--- config.mk ---
export PLATFORM = asap7
export DESIGN_NAME = uart_tx_arbiter_flat
export DESIGN_NICKNAME = d
export VERILOG_FILES = /design/src/rtl/uart_tx_arbiter_if.sv /design/src/rtl/uart_tx_arbiter.sv /design/src/flat_wrapper.sv
export SDC_FILE = /design/constraint.sdc
export NUM_CORES = 1
export LEC_CHECK = 0
export BUFFER_PORTS_ARGS = -buffer_cell BUFx2_ASAP7_75t_R
export CAP_MARGIN = 5
export CORE_ASPECT_RATIO = 0.5
export CORE_MARGIN = 0.75
export CORE_UTILIZATION = 55
export CORNER = WC
export CTS_BUF_LIST = BUFx4_ASAP7_75t_R
export DETAILED_ROUTE_END_ITERATION = 8
export PLACE_DENSITY = 0.92
export SYNTH_ARGS = -nofsm -noshare
export SYNTH_HDL_FRONTEND = slang
export SYNTH_SLANG_ARGS = --single-unit
--- constraint.sdc ---
# times in ps, capacitances in fF
create_clock -name clk -period 710 [get_ports clk]
set_input_delay 35.5 -clock clk [delete_from_list [all_inputs] [get_ports clk]]
set_output_delay 35.5 -clock clk [all_outputs]
set_load 5 [all_outputs]
--- src/rtl/uart_tx_arbiter_if.sv ---
// uart_tx_arbiter_if: per-client byte streams plus the shared UART byte-write port
interface uart_tx_arbiter_if #(parameter int NUM_REQ = 4);
    logic [NUM_REQ-1:0]   req_valid;
    logic [NUM_REQ-1:0]   req_last;
    logic [NUM_REQ-1:0]   req_ready;
    logic [NUM_REQ*8-1:0] req_data;
    logic [7:0]           uart_data;
    logic                 uart_wr;
    logic                 uart_tx_full;
    modport master (output req_valid, req_data, req_last, uart_tx_full,
                    input  req_ready, uart_data, uart_wr);
    modport slave  (input  req_valid, req_data, req_last, uart_tx_full,
                    output req_ready, uart_data, uart_wr);
endinterface

--- src/rtl/uart_tx_arbiter.sv ---
// uart_tx_arbiter: round-robin whole-frame arbiter feeding one UART transmit path
module uart_tx_arbiter #(
    parameter int         NUM_REQ  = 4,
    parameter int         MAX_LEN  = 16,
    parameter int         HDR_EN   = 1,
    parameter logic [7:0] HDR_BASE = 8'hA0
) (
    input  logic                       clk,
    input  logic                       reset,
    uart_tx_arbiter_if.slave           bus,
    output logic [$clog2(NUM_REQ)-1:0] grant_id,
    output logic                       busy,
    output logic                       frame_err
);
    localparam int GW = $clog2(NUM_REQ);
    localparam int LW = $clog2(MAX_LEN + 1);
    typedef enum logic [1:0] {IDLE, HDR, DATA} state_e;
    state_e        state_q, state_d;
    logic [GW-1:0] rr_q, rr_d, grant_q, grant_d, pick, idx;
    logic [LW-1:0] len_q, len_d;
    logic          err_q, err_d, accept, last_g;
    // Scan downward so the lowest offset from rr_q wins
    always_comb begin
        pick = rr_q;
        idx  = rr_q;
        for (int k = NUM_REQ - 1; k >= 0; k--) begin
            idx = GW'((int'(rr_q) + k) % NUM_REQ);
            if (bus.req_valid[idx]) pick = idx;
        end
    end
    always_comb begin
        state_d       = state_q;
        rr_d          = rr_q;
        grant_d       = grant_q;
        len_d         = len_q;
        err_d         = 1'b0;
        bus.req_ready = '0;
        bus.uart_wr   = 1'b0;
        bus.uart_data = '0;
        last_g        = bus.req_last[grant_q];
        accept        = reset && state_q == DATA && bus.req_valid[grant_q] && !bus.uart_tx_full;
        if (reset && state_q == IDLE && |bus.req_valid) begin
            grant_d = pick;
            len_d   = '0;
            state_d = (HDR_EN != 0) ? HDR : DATA;
        end
        if (reset && state_q == HDR) begin
            bus.uart_wr   = !bus.uart_tx_full;
            bus.uart_data = HDR_BASE + 8'(grant_q);
            state_d       = bus.uart_tx_full ? HDR : DATA;
        end
        if (reset && state_q == DATA) begin
            bus.req_ready[grant_q] = !bus.uart_tx_full;
            bus.uart_wr            = accept;
            bus.uart_data          = bus.req_data[{grant_q, 3'b000} +: 8];
        end
        if (accept) len_d = len_q + LW'(1);
        // A frame hitting MAX_LEN without last is cut; its tail re-arbitrates later
        if (accept && (last_g || len_q == LW'(MAX_LEN - 1))) begin
            state_d = IDLE;
            rr_d    = (grant_q == GW'(NUM_REQ - 1)) ? '0 : grant_q + GW'(1);
            err_d   = !last_g;
        end
    end
    always_ff @(posedge clk) begin
        if (!reset) begin
            state_q <= IDLE;
            rr_q    <= '0;
            grant_q <= '0;
            len_q   <= '0;
            err_q   <= 1'b0;
        end else begin
            state_q <= state_d;
            rr_q    <= rr_d;
            grant_q <= grant_d;
            len_q   <= len_d;
            err_q   <= err_d;
        end
    end
    assign grant_id  = grant_q;
    assign busy      = reset && state_q != IDLE;
    assign frame_err = err_q;
endmodule
--- src/flat_wrapper.sv ---
// flat-port wrapper written by rule: the top's interface ports become plain ports
module uart_tx_arbiter_flat 
#(
    parameter int         NUM_REQ  = 4,
    parameter int         MAX_LEN  = 16,
    parameter int         HDR_EN   = 1,
    parameter logic [7:0] HDR_BASE = 8'hA0
)
  (clk, reset, grant_id, busy, frame_err, bus_req_valid, bus_req_data, bus_req_last, bus_uart_tx_full, bus_req_ready, bus_uart_data, bus_uart_wr);
  uart_tx_arbiter_if #(.NUM_REQ(NUM_REQ)) bus_i ();
  input  logic clk;
  input  logic reset;
  output logic [$clog2(NUM_REQ)-1:0] grant_id;
  output logic busy;
  output logic frame_err;
  input wire logic [$bits(bus_i.req_valid)-1:0] bus_req_valid;
  input wire logic [$bits(bus_i.req_data)-1:0] bus_req_data;
  input wire logic [$bits(bus_i.req_last)-1:0] bus_req_last;
  input wire logic [$bits(bus_i.uart_tx_full)-1:0] bus_uart_tx_full;
  output wire logic [$bits(bus_i.req_ready)-1:0] bus_req_ready;
  output wire logic [$bits(bus_i.uart_data)-1:0] bus_uart_data;
  output wire logic [$bits(bus_i.uart_wr)-1:0] bus_uart_wr;
  assign bus_i.req_valid = bus_req_valid;
  assign bus_i.req_data = bus_req_data;
  assign bus_i.req_last = bus_req_last;
  assign bus_i.uart_tx_full = bus_uart_tx_full;
  assign bus_req_ready = bus_i.req_ready;
  assign bus_uart_data = bus_i.uart_data;
  assign bus_uart_wr = bus_i.uart_wr;
  uart_tx_arbiter #(.NUM_REQ(NUM_REQ), .MAX_LEN(MAX_LEN), .HDR_EN(HDR_EN), .HDR_BASE(HDR_BASE)) u_core (.clk(clk), .reset(reset), .bus(bus_i), .grant_id(grant_id), .busy(busy), .frame_err(frame_err));
endmodule
==> results of run 1 <==
[sequential cells by signal, summed over array words and instances (netlist names)]
register	flops
u_core.state_q	2
u_core.grant_id	2
u_core.frame_err	1
u_core.len_q	5
u_core.rr_q	2
[cell type report]
type                            count  area [µm²]  share of cell area (%)
Timing Repair Buffer               60        4.37                    18.9
Clock buffer                        3       0.306                    1.32
Inverter                           23        1.05                    4.53
Multi-Input combinational cell    133        13.0                    56.2
Clock inverter                      1      0.0583                   0.252
Sequential cell                    12        3.50                    15.1
Tap cell                           30       0.875                    3.77
[routing by layer]
metal	vias to the layer above	part of all wire, %	global-route usage [%]
M1	723	-	-
M2	890	34	17.6
M3	121	49	21.7
M4	38	11	4.46
M5	0	5.6	2.88
M6	0	0	0
M7	-	0	0
[cells by family after synthesis]
family | after synthesis | synth area share, %
XOR/XNOR | 1 | 0.853
AO/OA/AOI/OAI | 59 | 33.7
buffers and inverters | 38 | 12.2
AND/OR/NAND/NOR | 73 | 34.7
flip-flops | 12 | 18.6
[through the flow]
stage / hold WS [ps] / total power, mW / utilization [%] / std cells / instance area [µm²]
after CTS: 24.3 / 0.0507 / 69.3 / 262 / 23.2
after detailed placement: 100 / 0.0394 / 68.2 / 258 / 22.8
after floorplan: 65.4 / 0.0346 / - / 183 / 18.8
after global routing: 29.0 / 0.0525 / 69.3 / 262 / 23.2
after global placement: 101 / 0.0391 / 68.2 / 258 / 22.8
final: 24.9 / 0.0507 / 69.3 / 262 / 23.2
[synth_stat cells, types with 2 or more instances]
master,instances,area (µm²)
AND3x1,12,1.05
OR4x1,3,0.306
BUFx2,13,0.948
DFFHQNx1,12,3.50
OR2x2,11,0.962
AO21x1,24,2.10
BUFx6f,2,0.292
OA211x2,16,1.87
AOI211x1,2,0.350
AO32x1,3,0.350
AND2x2,24,2.10
NOR2x1,5,0.437
INVx1,22,0.962
NAND2x1,9,0.787
OR3x1,7,0.612
OA21x2,11,1.12
[worst min-delay path by stage]
stage	start	end	slack, ps	cells after the start
3_5_place_dp	bus_uart_tx_full	u_core.state_q[1]	100	3
6_report	bus_uart_tx_full	u_core.state_q[1]	25	3
3_3_place_gp	bus_uart_tx_full	u_core.state_q[1]	101	3
5_1_grt	bus_uart_tx_full	u_core.state_q[1]	29	3
2_1_floorplan	bus_req_valid[1]	u_core.grant_id[1]	65	2
4_1_cts	bus_uart_tx_full	u_core.state_q[1]	24	3
[worst max-delay path: stages (launching register included)]
cell	delay, ps
DFFHQNx1	141
INVx1	91
OA211x2	98
OR3x1	65
NAND2x1	29
BUFx2	46
[power by group through the flow]
stage	combinational, mW	sequential [mW]	clock (mW)
4_1_cts	0.0212	0.0177	0.0118
3_3_place_gp	0.0208	0.0183	0
5_1_grt	0.0223	0.0178	0.0124
6_report	0.0212	0.0177	0.0118
2_1_floorplan	0.0170	0.0176	0
3_5_place_dp	0.0211	0.0183	0
[layout by cell type, fill, tap and decap left out, drive strengths merged]
master	n
OA21	11
OR2	11
AND4	1
INV	24
DFFHQN	12
AOI211	2
AO32	3
OA211	16
AND3	12
OA31	1
AO22	1
AO21	24
XOR2	1
OR3	7
AOI221	1
AND2	24
NOR2	5
NOR3	1
OR4	3
NAND2	9
BUF	63
==> impl_metrics.tcl, run 1 <==
set metrics [dict create \
    outcome "finished clean" \
    timing_worst_setup_path_type "flop to primary output" \
    share_clk_of_total_power_pct 23.3 \
    synth_flop_cell "DFFHQNx1" \
    setup.reg_to_reg.worst_slack_ps 210 \
    rsz_0062_raised_after_global_routing "false" \
    postLayoutSetupSlackWorst_ps 133 \
    cap_viol_max_count 0 \
    synth_seq_area_share_pct 18.6 \
    drtPass1Iterations 4 \
    first_pass_grt_wire_length_um 685 \
    timing.final.crit_period_ps 577 \
    sw_frac_of_total_pct 32.4 \
    cts-root-to-sink-buffers 2 \
    clk_latency_ps 70 \
    tritoncts.num_buffers 3 \
    drt_first_iter_violations 35 \
    relSlewSlack_pct 42.2 \
    drcViolationCount 0 \
    fin_crit_sh_pct 81.3 \
    avgViaCountPerCell 6.76 \
    dp_slack_ps 210 \
    cts_repair_resize_count 0 \
    setup_tns_ps 0 \
    boundaryPins 60 \
    internal-power_uw 33.9 \
    cts.root.buffer_cell "BUFx4" \
    effective_utilization_at_floorplan_pct 56.2 \
    num_vias 1772 \
    area.growth.synth_to_final_pct 23.3 \
    report.final.slew_viol_count 0 \
    antenna_violating_nets_post_route 0 \
    n_fill_cell 191 \
    power.density_mw_per_mm2 2190 \
    worst_clock_skew_ps 3.36 \
    die_h_um 5.64 \
    cp-startpoint "u_core.grant_id[1]" \
    layout-drive-gt1-share_pct 55.6 \
    cts_sinks 12 \
    post-dp-hpwl_um 335 \
    startpoint_type "flop" \
    synth_seq_cells 12 \
    rows 15 \
    worst_r2r_startpoint "u_core.grant_id[1]" \
    power_frac_seq_pct 35.0 \
    die-area_um2 55.1 \
    post_synth_instance_area_um2 18.8 \
    m3_length_um 203 \
    worst_pin_slew_ps 185 \
    pin_count_of_the_biggest_net_entering_global_routing 22 \
    power.net_switching_uw 16.4 \
    cts.reportedPaths.clkPinSlew_ps 27 \
    syn-mean-instance-area_um2 0.103 \
    endpoint_required_time_on_the_critical_path_ps 675 \
    crit_path_max_fo 16 \
    p_comb_share_pct 41.7 \
    end_kind "primary output" \
    ys_warn_count 1 \
    avg_wl_per_cell_um 1.57 \
    grt_usage_pct 9.64 \
    layout.nets 276 \
    cts_max_level 1 \
    tritoncts "done" \
    wirelength_um 411 \
    timing.reg2reg.worst_path_depth 5 \
    timing.rr.end "u_core.rr_q[0]" \
    netlist-cell-type-count 23 \
    synthArstFlopShare_pct 0 \
    ir_drop_mv 0.557 \
    n_antenna_cell 0 \
    postCtsSetupRepairBufs 0 \
    cp.arrival_ps 541 \
    power.static_leakage_nw 311 \
    synthCells 183 \
    dr_wl_m4_um 45 \
    routabilityCongestion 0.554 \
    place.port_buffers 59 \
    min-delay-path-class "input port to flop" \
    achievable-frequency_ghz 1.73 \
    wl_m2_um 138 \
    hold_viol 0 \
    grt_remaining_overflow 0 \
    design.core.area_um2 33.5 \
    number_of_global_route_vias_before_repair 1745 \
    syn-num-nets 226 \
    chipWidth_um 9.77 \
    cts.hold.buffers_added 0 \
    setup_viols_final 0 \
    cp-endpoint "bus_uart_wr" \
]
No activity file was read; power rests on OpenSTA's default activity.
==> inputs of run 2 (changes only) <==
--- a/config.mk
+++ b/config.mk
@@ -9,11 +9,11 @@
 export CAP_MARGIN = 5
 export CORE_ASPECT_RATIO = 0.5
 export CORE_MARGIN = 0.75
-export CORE_UTILIZATION = 55
+export CORE_UTILIZATION = 46
 export CORNER = WC
 export CTS_BUF_LIST = BUFx4_ASAP7_75t_R
 export DETAILED_ROUTE_END_ITERATION = 8
-export PLACE_DENSITY = 0.92
+export PLACE_DENSITY = 0.82
 export SYNTH_ARGS = -nofsm -noshare
 export SYNTH_HDL_FRONTEND = slang
 export SYNTH_SLANG_ARGS = --single-unit
==> constraint.sdc (replaced) <==
# times in ps, capacitances in fF
create_clock -name clk -period 460 [get_ports clk]
set_input_delay 23 -clock clk [delete_from_list [all_inputs] [get_ports clk]]
set_output_delay 23 -clock clk [all_outputs]
set_load 5 [all_outputs]
==> run 2 against run 1 <==
Power is 60% higher; clock skew is 0.34 ps higher; clock power is 42% higher; global-route usage is 2.0 points lower; via count is 1.0% lower; non-clock buffer count is 13 higher; final area is 7.4% higher; worst setup slack worse by 130 ps; critical endpoint is now bus_uart_data[5].
==> impl_metrics.tcl, run 2 (synthesis results as in run 1) <==
set metrics [dict create \
    outcome "finished clean" \
    worst_r2r_startpoint "u_core.grant_id[0]" \
    chipWidth_um 10.5 \
    drt_first_iter_violations 16 \
    clk_latency_ps 69 \
    achievable-frequency_ghz 2.20 \
    number_of_global_route_vias_before_repair 1625 \
    timing_worst_setup_path_type "flop to primary output" \
    worst_clock_skew_ps 3.70 \
    cpMaxStageDelayCell "DFFHQNx1" \
    pin_count_of_the_biggest_net_entering_global_routing 21 \
    cts-root-to-sink-buffers 2 \
    fin_crit_sh_pct 98.7 \
    power.density_mw_per_mm2 3260 \
    drcViolationCount 0 \
    timing.final.crit_period_ps 454 \
    first_pass_grt_wire_length_um 644 \
    final_common_cell "BUFx2" \
    rows 16 \
    worst_hold_startpoint "bus_uart_tx_full" \
    relSlewSlack_pct 71.0 \
    avgViaCountPerCell 6.36 \
    end_kind "primary output" \
    cp.arrival_ps 431 \
    tritoncts.num_buffers 3 \
    die-area_um2 63.5 \
    num_vias 1754 \
    worst_path_most_repeated_cell "BUFx6f" \
    cts.root.buffer_cell "BUFx4" \
    antenna_violating_nets_post_route 0 \
    delay_of_the_slowest_cell_on_the_worst_path_ps 99 \
    die_h_um 6.02 \
    largest_register_ff_count 5 \
    layoutNonFillerInstCount 276 \
    post-dp-hpwl_um 334 \
    area.growth.synth_to_final_pct 32.4 \
    final.hold.worst_slack_ps 13.2 \
    post-layout-total-power_uw 81.2 \
    n_antenna_cell 0 \
    hold_viol 0 \
    place.port_buffers 59 \
    layout.nets 289 \
    report.final.slew_viol_count 0 \
    worst_pin_slew_ps 92.9 \
    tritoncts "done" \
    setup_tns_ps 0 \
    avg_wl_per_cell_um 1.49 \
    cts.reportedPaths.clkPinSlew_ps 25 \
    n_fill_cell 208 \
    critical_path.cell_chain "BUFx6f > AND2x2 > AO21x1 > OR2x2 > OA211x2 > OA21x2 > BUFx6f" \
    ir_drop_mv 1.16 \
    crit_path_max_fo 7 \
    power.static_leakage_nw 362 \
    final_cell_mix "BUFx2, AO21x1, AND2x2, INVx1, OA211x2" \
    setup_viols_final 0 \
    design.core.area_um2 39.0 \
    grt_usage_pct 7.60 \
    startpoint_type "flop" \
    wirelength_um 410 \
    cp-startpoint "u_core.grant_id[0]" \
    top_register "u_core.len_q" \
    endpoint_required_time_on_the_critical_path_ps 437 \
    numPlacedInstances 265 \
    min-delay-path-class "input port to flop" \
    boundaryPins 60 \
    worst_path_top_cell_family_by_delay "compound AO/OA/AOI/OAI gates" \
    cap_viol_max_count 0 \
    cts_max_level 1 \
    layout-drive-gt1-share_pct 58.2 \
    effective_utilization_at_floorplan_pct 48.3 \
    crit_buf_inv 2 \
    grt_remaining_overflow 0 \
    rsz_0062_raised_after_global_routing "true" \
    drtPass1Iterations 3 \
    routabilityCongestion 0.578 \
    cts_sinks 12 \
]
run 2: path summary, 6_finish.rpt:
path                                           to  slack [ps]  cells past startpoint
worst max-delay path             bus_uart_data[5]           6                      7
worst min-delay path            u_core.state_q[1]          13                      3
worst max register to register     u_core.rr_q[0]          67                      6
worst min register to register  u_core.state_q[1]         116                      1
run 2: final cells by class:
| class | count | area, µm² | area share [%] |
|---|---|---|---|
| multi-input cells | 133 | 13.1 | 52.5 |
| flip-flops and latches | 12 | 3.50 | 14.1 |
| inverters | 23 | 1.08 | 4.33 |
| repair buffers | 73 | 6.01 | 24.1 |
| well taps | 32 | 0.933 | 3.75 |
| clock buffers | 3 | 0.306 | 1.23 |
run 2: per-layer routing:
metal / part of all wire [%] / wire length, µm / GRT usage, %
M6: 0 / 0 / 0
M5: 5.1 / 21 / 2.22
M4: 8.5 / 35 / 2.96
M2: 38 / 154 / 15.1
M7: 0 / 0 / 0
M3: 49 / 199 / 16.4
run 2: what timing repair did:
action | CTS | global route
endpoints found under the hold margin | 2 | 0
gates cloned | 0 | 1
setup endpoints to repair | 8 | 5
hold buffers | 1 | 0
gates resized for setup | 6 | 25
setup buffers | 0 | 6
pin swaps | 0 | 1
run 2: power breakdown:
part	switching, mW	total (mW)	internal, mW
registers	0.00106	0.0265	0.0254
clock network	0.00763	0.0168	0.00917
logic	0.0168	0.0379	0.0208
run 2: worst min-delay path, delay by kind of cell:
| kind | cells | cell delay, ps |
|---|---|---|
| buffers and inverters | 1 | 23 |
| AO/OA/AOI/OAI | 1 | 26 |
| AND/OR/NAND/NOR | 1 | 31 |
run 2: metrics by stage:
stage,util (%),setup slack (ps),instance area [µm²]
floorplan,-,42.3,18.8
global placement,59.7,35.9,23.3
detailed placement,59.7,29.1,23.3
CTS,60.9,2.59,23.7
global route,63.9,-3.94,24.9
finish,63.9,6.00,24.9
==> inputs of run 3 (changes only) <==
--- a/config.mk
+++ b/config.mk
@@ -8,7 +8,7 @@
 export BUFFER_PORTS_ARGS = -buffer_cell BUFx2_ASAP7_75t_R
 export CAP_MARGIN = 5
 export CORE_ASPECT_RATIO = 0.5
-export CORE_MARGIN = 0.75
+export CORE_MARGIN = 1
 export CORE_UTILIZATION = 46
 export CORNER = WC
 export CTS_BUF_LIST = BUFx4_ASAP7_75t_R
==> run 3 against run 2 <==
The run now ends with setup timing unresolved; register-to-register slack lost 6 ps; sequential cell count unchanged; non-clock buffer count increased by 1; sequential share of layout area shrank 0.18 points; global-route usage shrank 0.23 points; die area increased by 13%; worst setup slack got worse by 11 ps; final area is 1.3% higher; critical path depth stayed put; power up 4.2%; largest power group unchanged.
==> impl_metrics.tcl, run 3 (synthesis results as in run 1) <==
set metrics [dict create \
    outcome "finished with violations" \
    failing_checks "setup timing" \
    rows 16 \
    numPlacedInstances 265 \
    design.core.area_um2 38.7 \
    place.port_buffers 59 \
    sw_frac_of_total_pct 32.5 \
    share_clk_of_total_power_pct 22.1 \
    cpMaxStageDelayCell "DFFHQNx1" \
    num_vias 1840 \
    cts_max_level 1 \
    avgViaCountPerCell 6.62 \
    min-delay-path-class "input port to flop" \
    wirelength_um 457 \
    grt_remaining_overflow 0 \
    n_fill_cell 210 \
    drtPass1Iterations 4 \
    cts.reportedPaths.clkPinSlew_ps 28 \
    utilization_pct 65.1 \
    wl_m2_um 155 \
    power.static_leakage_nw 371 \
    layout.nets 290 \
    m3_length_um 217 \
    worst_pin_slew_ps 91.3 \
    cts-root-to-sink-buffers 2 \
    layout-drive-gt1-share_pct 58.5 \
    effective_utilization_at_floorplan_pct 48.6 \
    first_pass_grt_wire_length_um 698 \
    tritoncts.num_buffers 3 \
    routabilityCongestion 0.542 \
    cap_viol_max_count 0 \
    cp.arrival_ps 442 \
    dr_wl_m4_um 56 \
    relSlewSlack_pct 71.5 \
    post-layout-total-power_uw 84.6 \
    endpoint_required_time_on_the_critical_path_ps 437 \
    die-area_um2 72.0 \
    startpoint_type "flop" \
    critical_path.cell_chain "BUFx6f > AND2x2 > AO21x1 > OR2x2 > OA211x2 > OA21x2 > BUFx6f" \
    fin_crit_sh_pct 101 \
    report.final.slew_viol_count 0 \
    post-dp-hpwl_um 351 \
    postPlaceCellArea_um2 23.3 \
    cts.root.buffer_cell "BUFx4" \
    die_h_um 6.52 \
    power_frac_seq_pct 31.5 \
    design_area_um2 25.2 \
    clk_latency_ps 71 \
    chipWidth_um 11.0 \
    top_register "u_core.len_q" \
    pin_count_of_the_biggest_net_entering_global_routing 19 \
    avg_wl_per_cell_um 1.64 \
    delay_of_the_slowest_cell_on_the_worst_path_ps 106 \
    tritoncts "done" \
    crit_path_max_fo 7 \
    setup_viols_final 7 \
    grt_usage_pct 7.36 \
    cts_sinks 12 \
    p_comb_share_pct 46.4 \
    power.density_mw_per_mm2 3350 \
    boundaryPins 60 \
    layoutNonFillerInstCount 278 \
    area.growth.synth_to_final_pct 34.1 \
    end_kind "primary output" \
    postLayoutSetupSlackWorst_ps -5.48 \
    worst_path_top_cell_family_by_delay "compound AO/OA/AOI/OAI gates" \
    n_antenna_cell 0 \
    internal-power_uw 56.7 \
    crit_buf_inv 2 \
    final_cell_mix "BUFx2, AO21x1, AND2x2, INVx1, OA211x2" \
    antenna_violating_nets_post_route 0 \
    drt_first_iter_violations 37 \
    hold_viol 0 \
    number_of_global_route_vias_before_repair 1768 \
    largest_register_ff_count 5 \
    worst_path_most_repeated_cell "BUFx6f" \
    timing.final.crit_period_ps 465 \
    worst_clock_skew_ps 3.88 \
    drcViolationCount 0 \
    ir_drop_mv 1.11 \
    rsz_0062_raised_after_global_routing "true" \
    power.net_switching_uw 27.5 \
    final.hold.worst_slack_ps 11.5 \
    achievable-frequency_ghz 2.15 \
    final_common_cell "BUFx2" \
    timing_worst_setup_path_type "flop to primary output" \
]
run 3: cell types whose count changed in the layout (fill, tap and decap cells not counted):
cell / before / now
AND2x2: 23 / 22
AND2x4: 1 / 2
BUFx3: 2 / 1
BUFx6f: 9 / 11
INVx2: 0 / 1
run 3: power by group through the flow:
stage / clock [mW] / combinational [mW] / sequential [mW]
3_5_place_dp: 0 / 0.0343 / 0.0273
4_1_cts: 0.0183 / 0.0361 / 0.0266
3_3_place_gp: 0 / 0.0339 / 0.0273
5_1_grt: 0.0193 / 0.0408 / 0.0267
6_report: 0.0187 / 0.0393 / 0.0267
2_1_floorplan: 0 / 0.0260 / 0.0272
run 3: worst reg2reg max path: cells and delay by family (launching register included):
kind            cells  stage delay, ps
compound gates      2             112
buf+inv             1              46
flops               1             106
simple gates        3             119
run 3: layer usage:
metal	track usage, %	share of wire [%]	vias up
M1	-	-	751
M2	13.9	34	928
M3	14.9	47	121
M7	0	0	-
M5	3.30	5.9	0
M6	0	0	0
M4	4.08	12	40
run 3: repair_timing:
item / 4_1_cts / 5_1_grt
setup endpoints to repair: 8 / 9
gates resized for setup: 9 / 27
hold buffers: 1 / 0
endpoints found under the hold margin: 2 / 0
setup buffers: 4 / 4
pin swaps: 0 / 2
gates cloned: 0 / 0
run 3: layout make-up:
type	instances	area [µm²]	share of cell area (%)
clock inverters	1	0.0583	0.231
well taps	32	0.933	3.70
clock buffers	3	0.306	1.21
inverters	23	1.08	4.28
multi-input cells	133	13.1	52.1
flip-flops and latches	12	3.50	13.9
repair buffers	74	6.21	24.6
run 3: worst paths after layout:
kind	start	slack [ps]	end	cells after the start
worst max register to register	u_core.grant_id[0]	61	u_core.rr_q[0]	6
worst max-delay path	u_core.grant_id[0]	-5	bus_uart_data[1]	7
worst min register to register	u_core.len_q[0]	118	u_core.len_q[0]	1
worst min-delay path	reset	11	u_core.state_q[1]	4
run 3: through the flow:
step / setup TNS (ps) / setup WS (ps)
2_1_floorplan: 0 / 42.3
3_3_place_gp: 0 / 65.3
3_5_place_dp: 0 / 56.6
4_1_cts: -4.50 / -4.39
5_1_grt: -84.0 / -11.8
6_report: -23.3 / -5.48
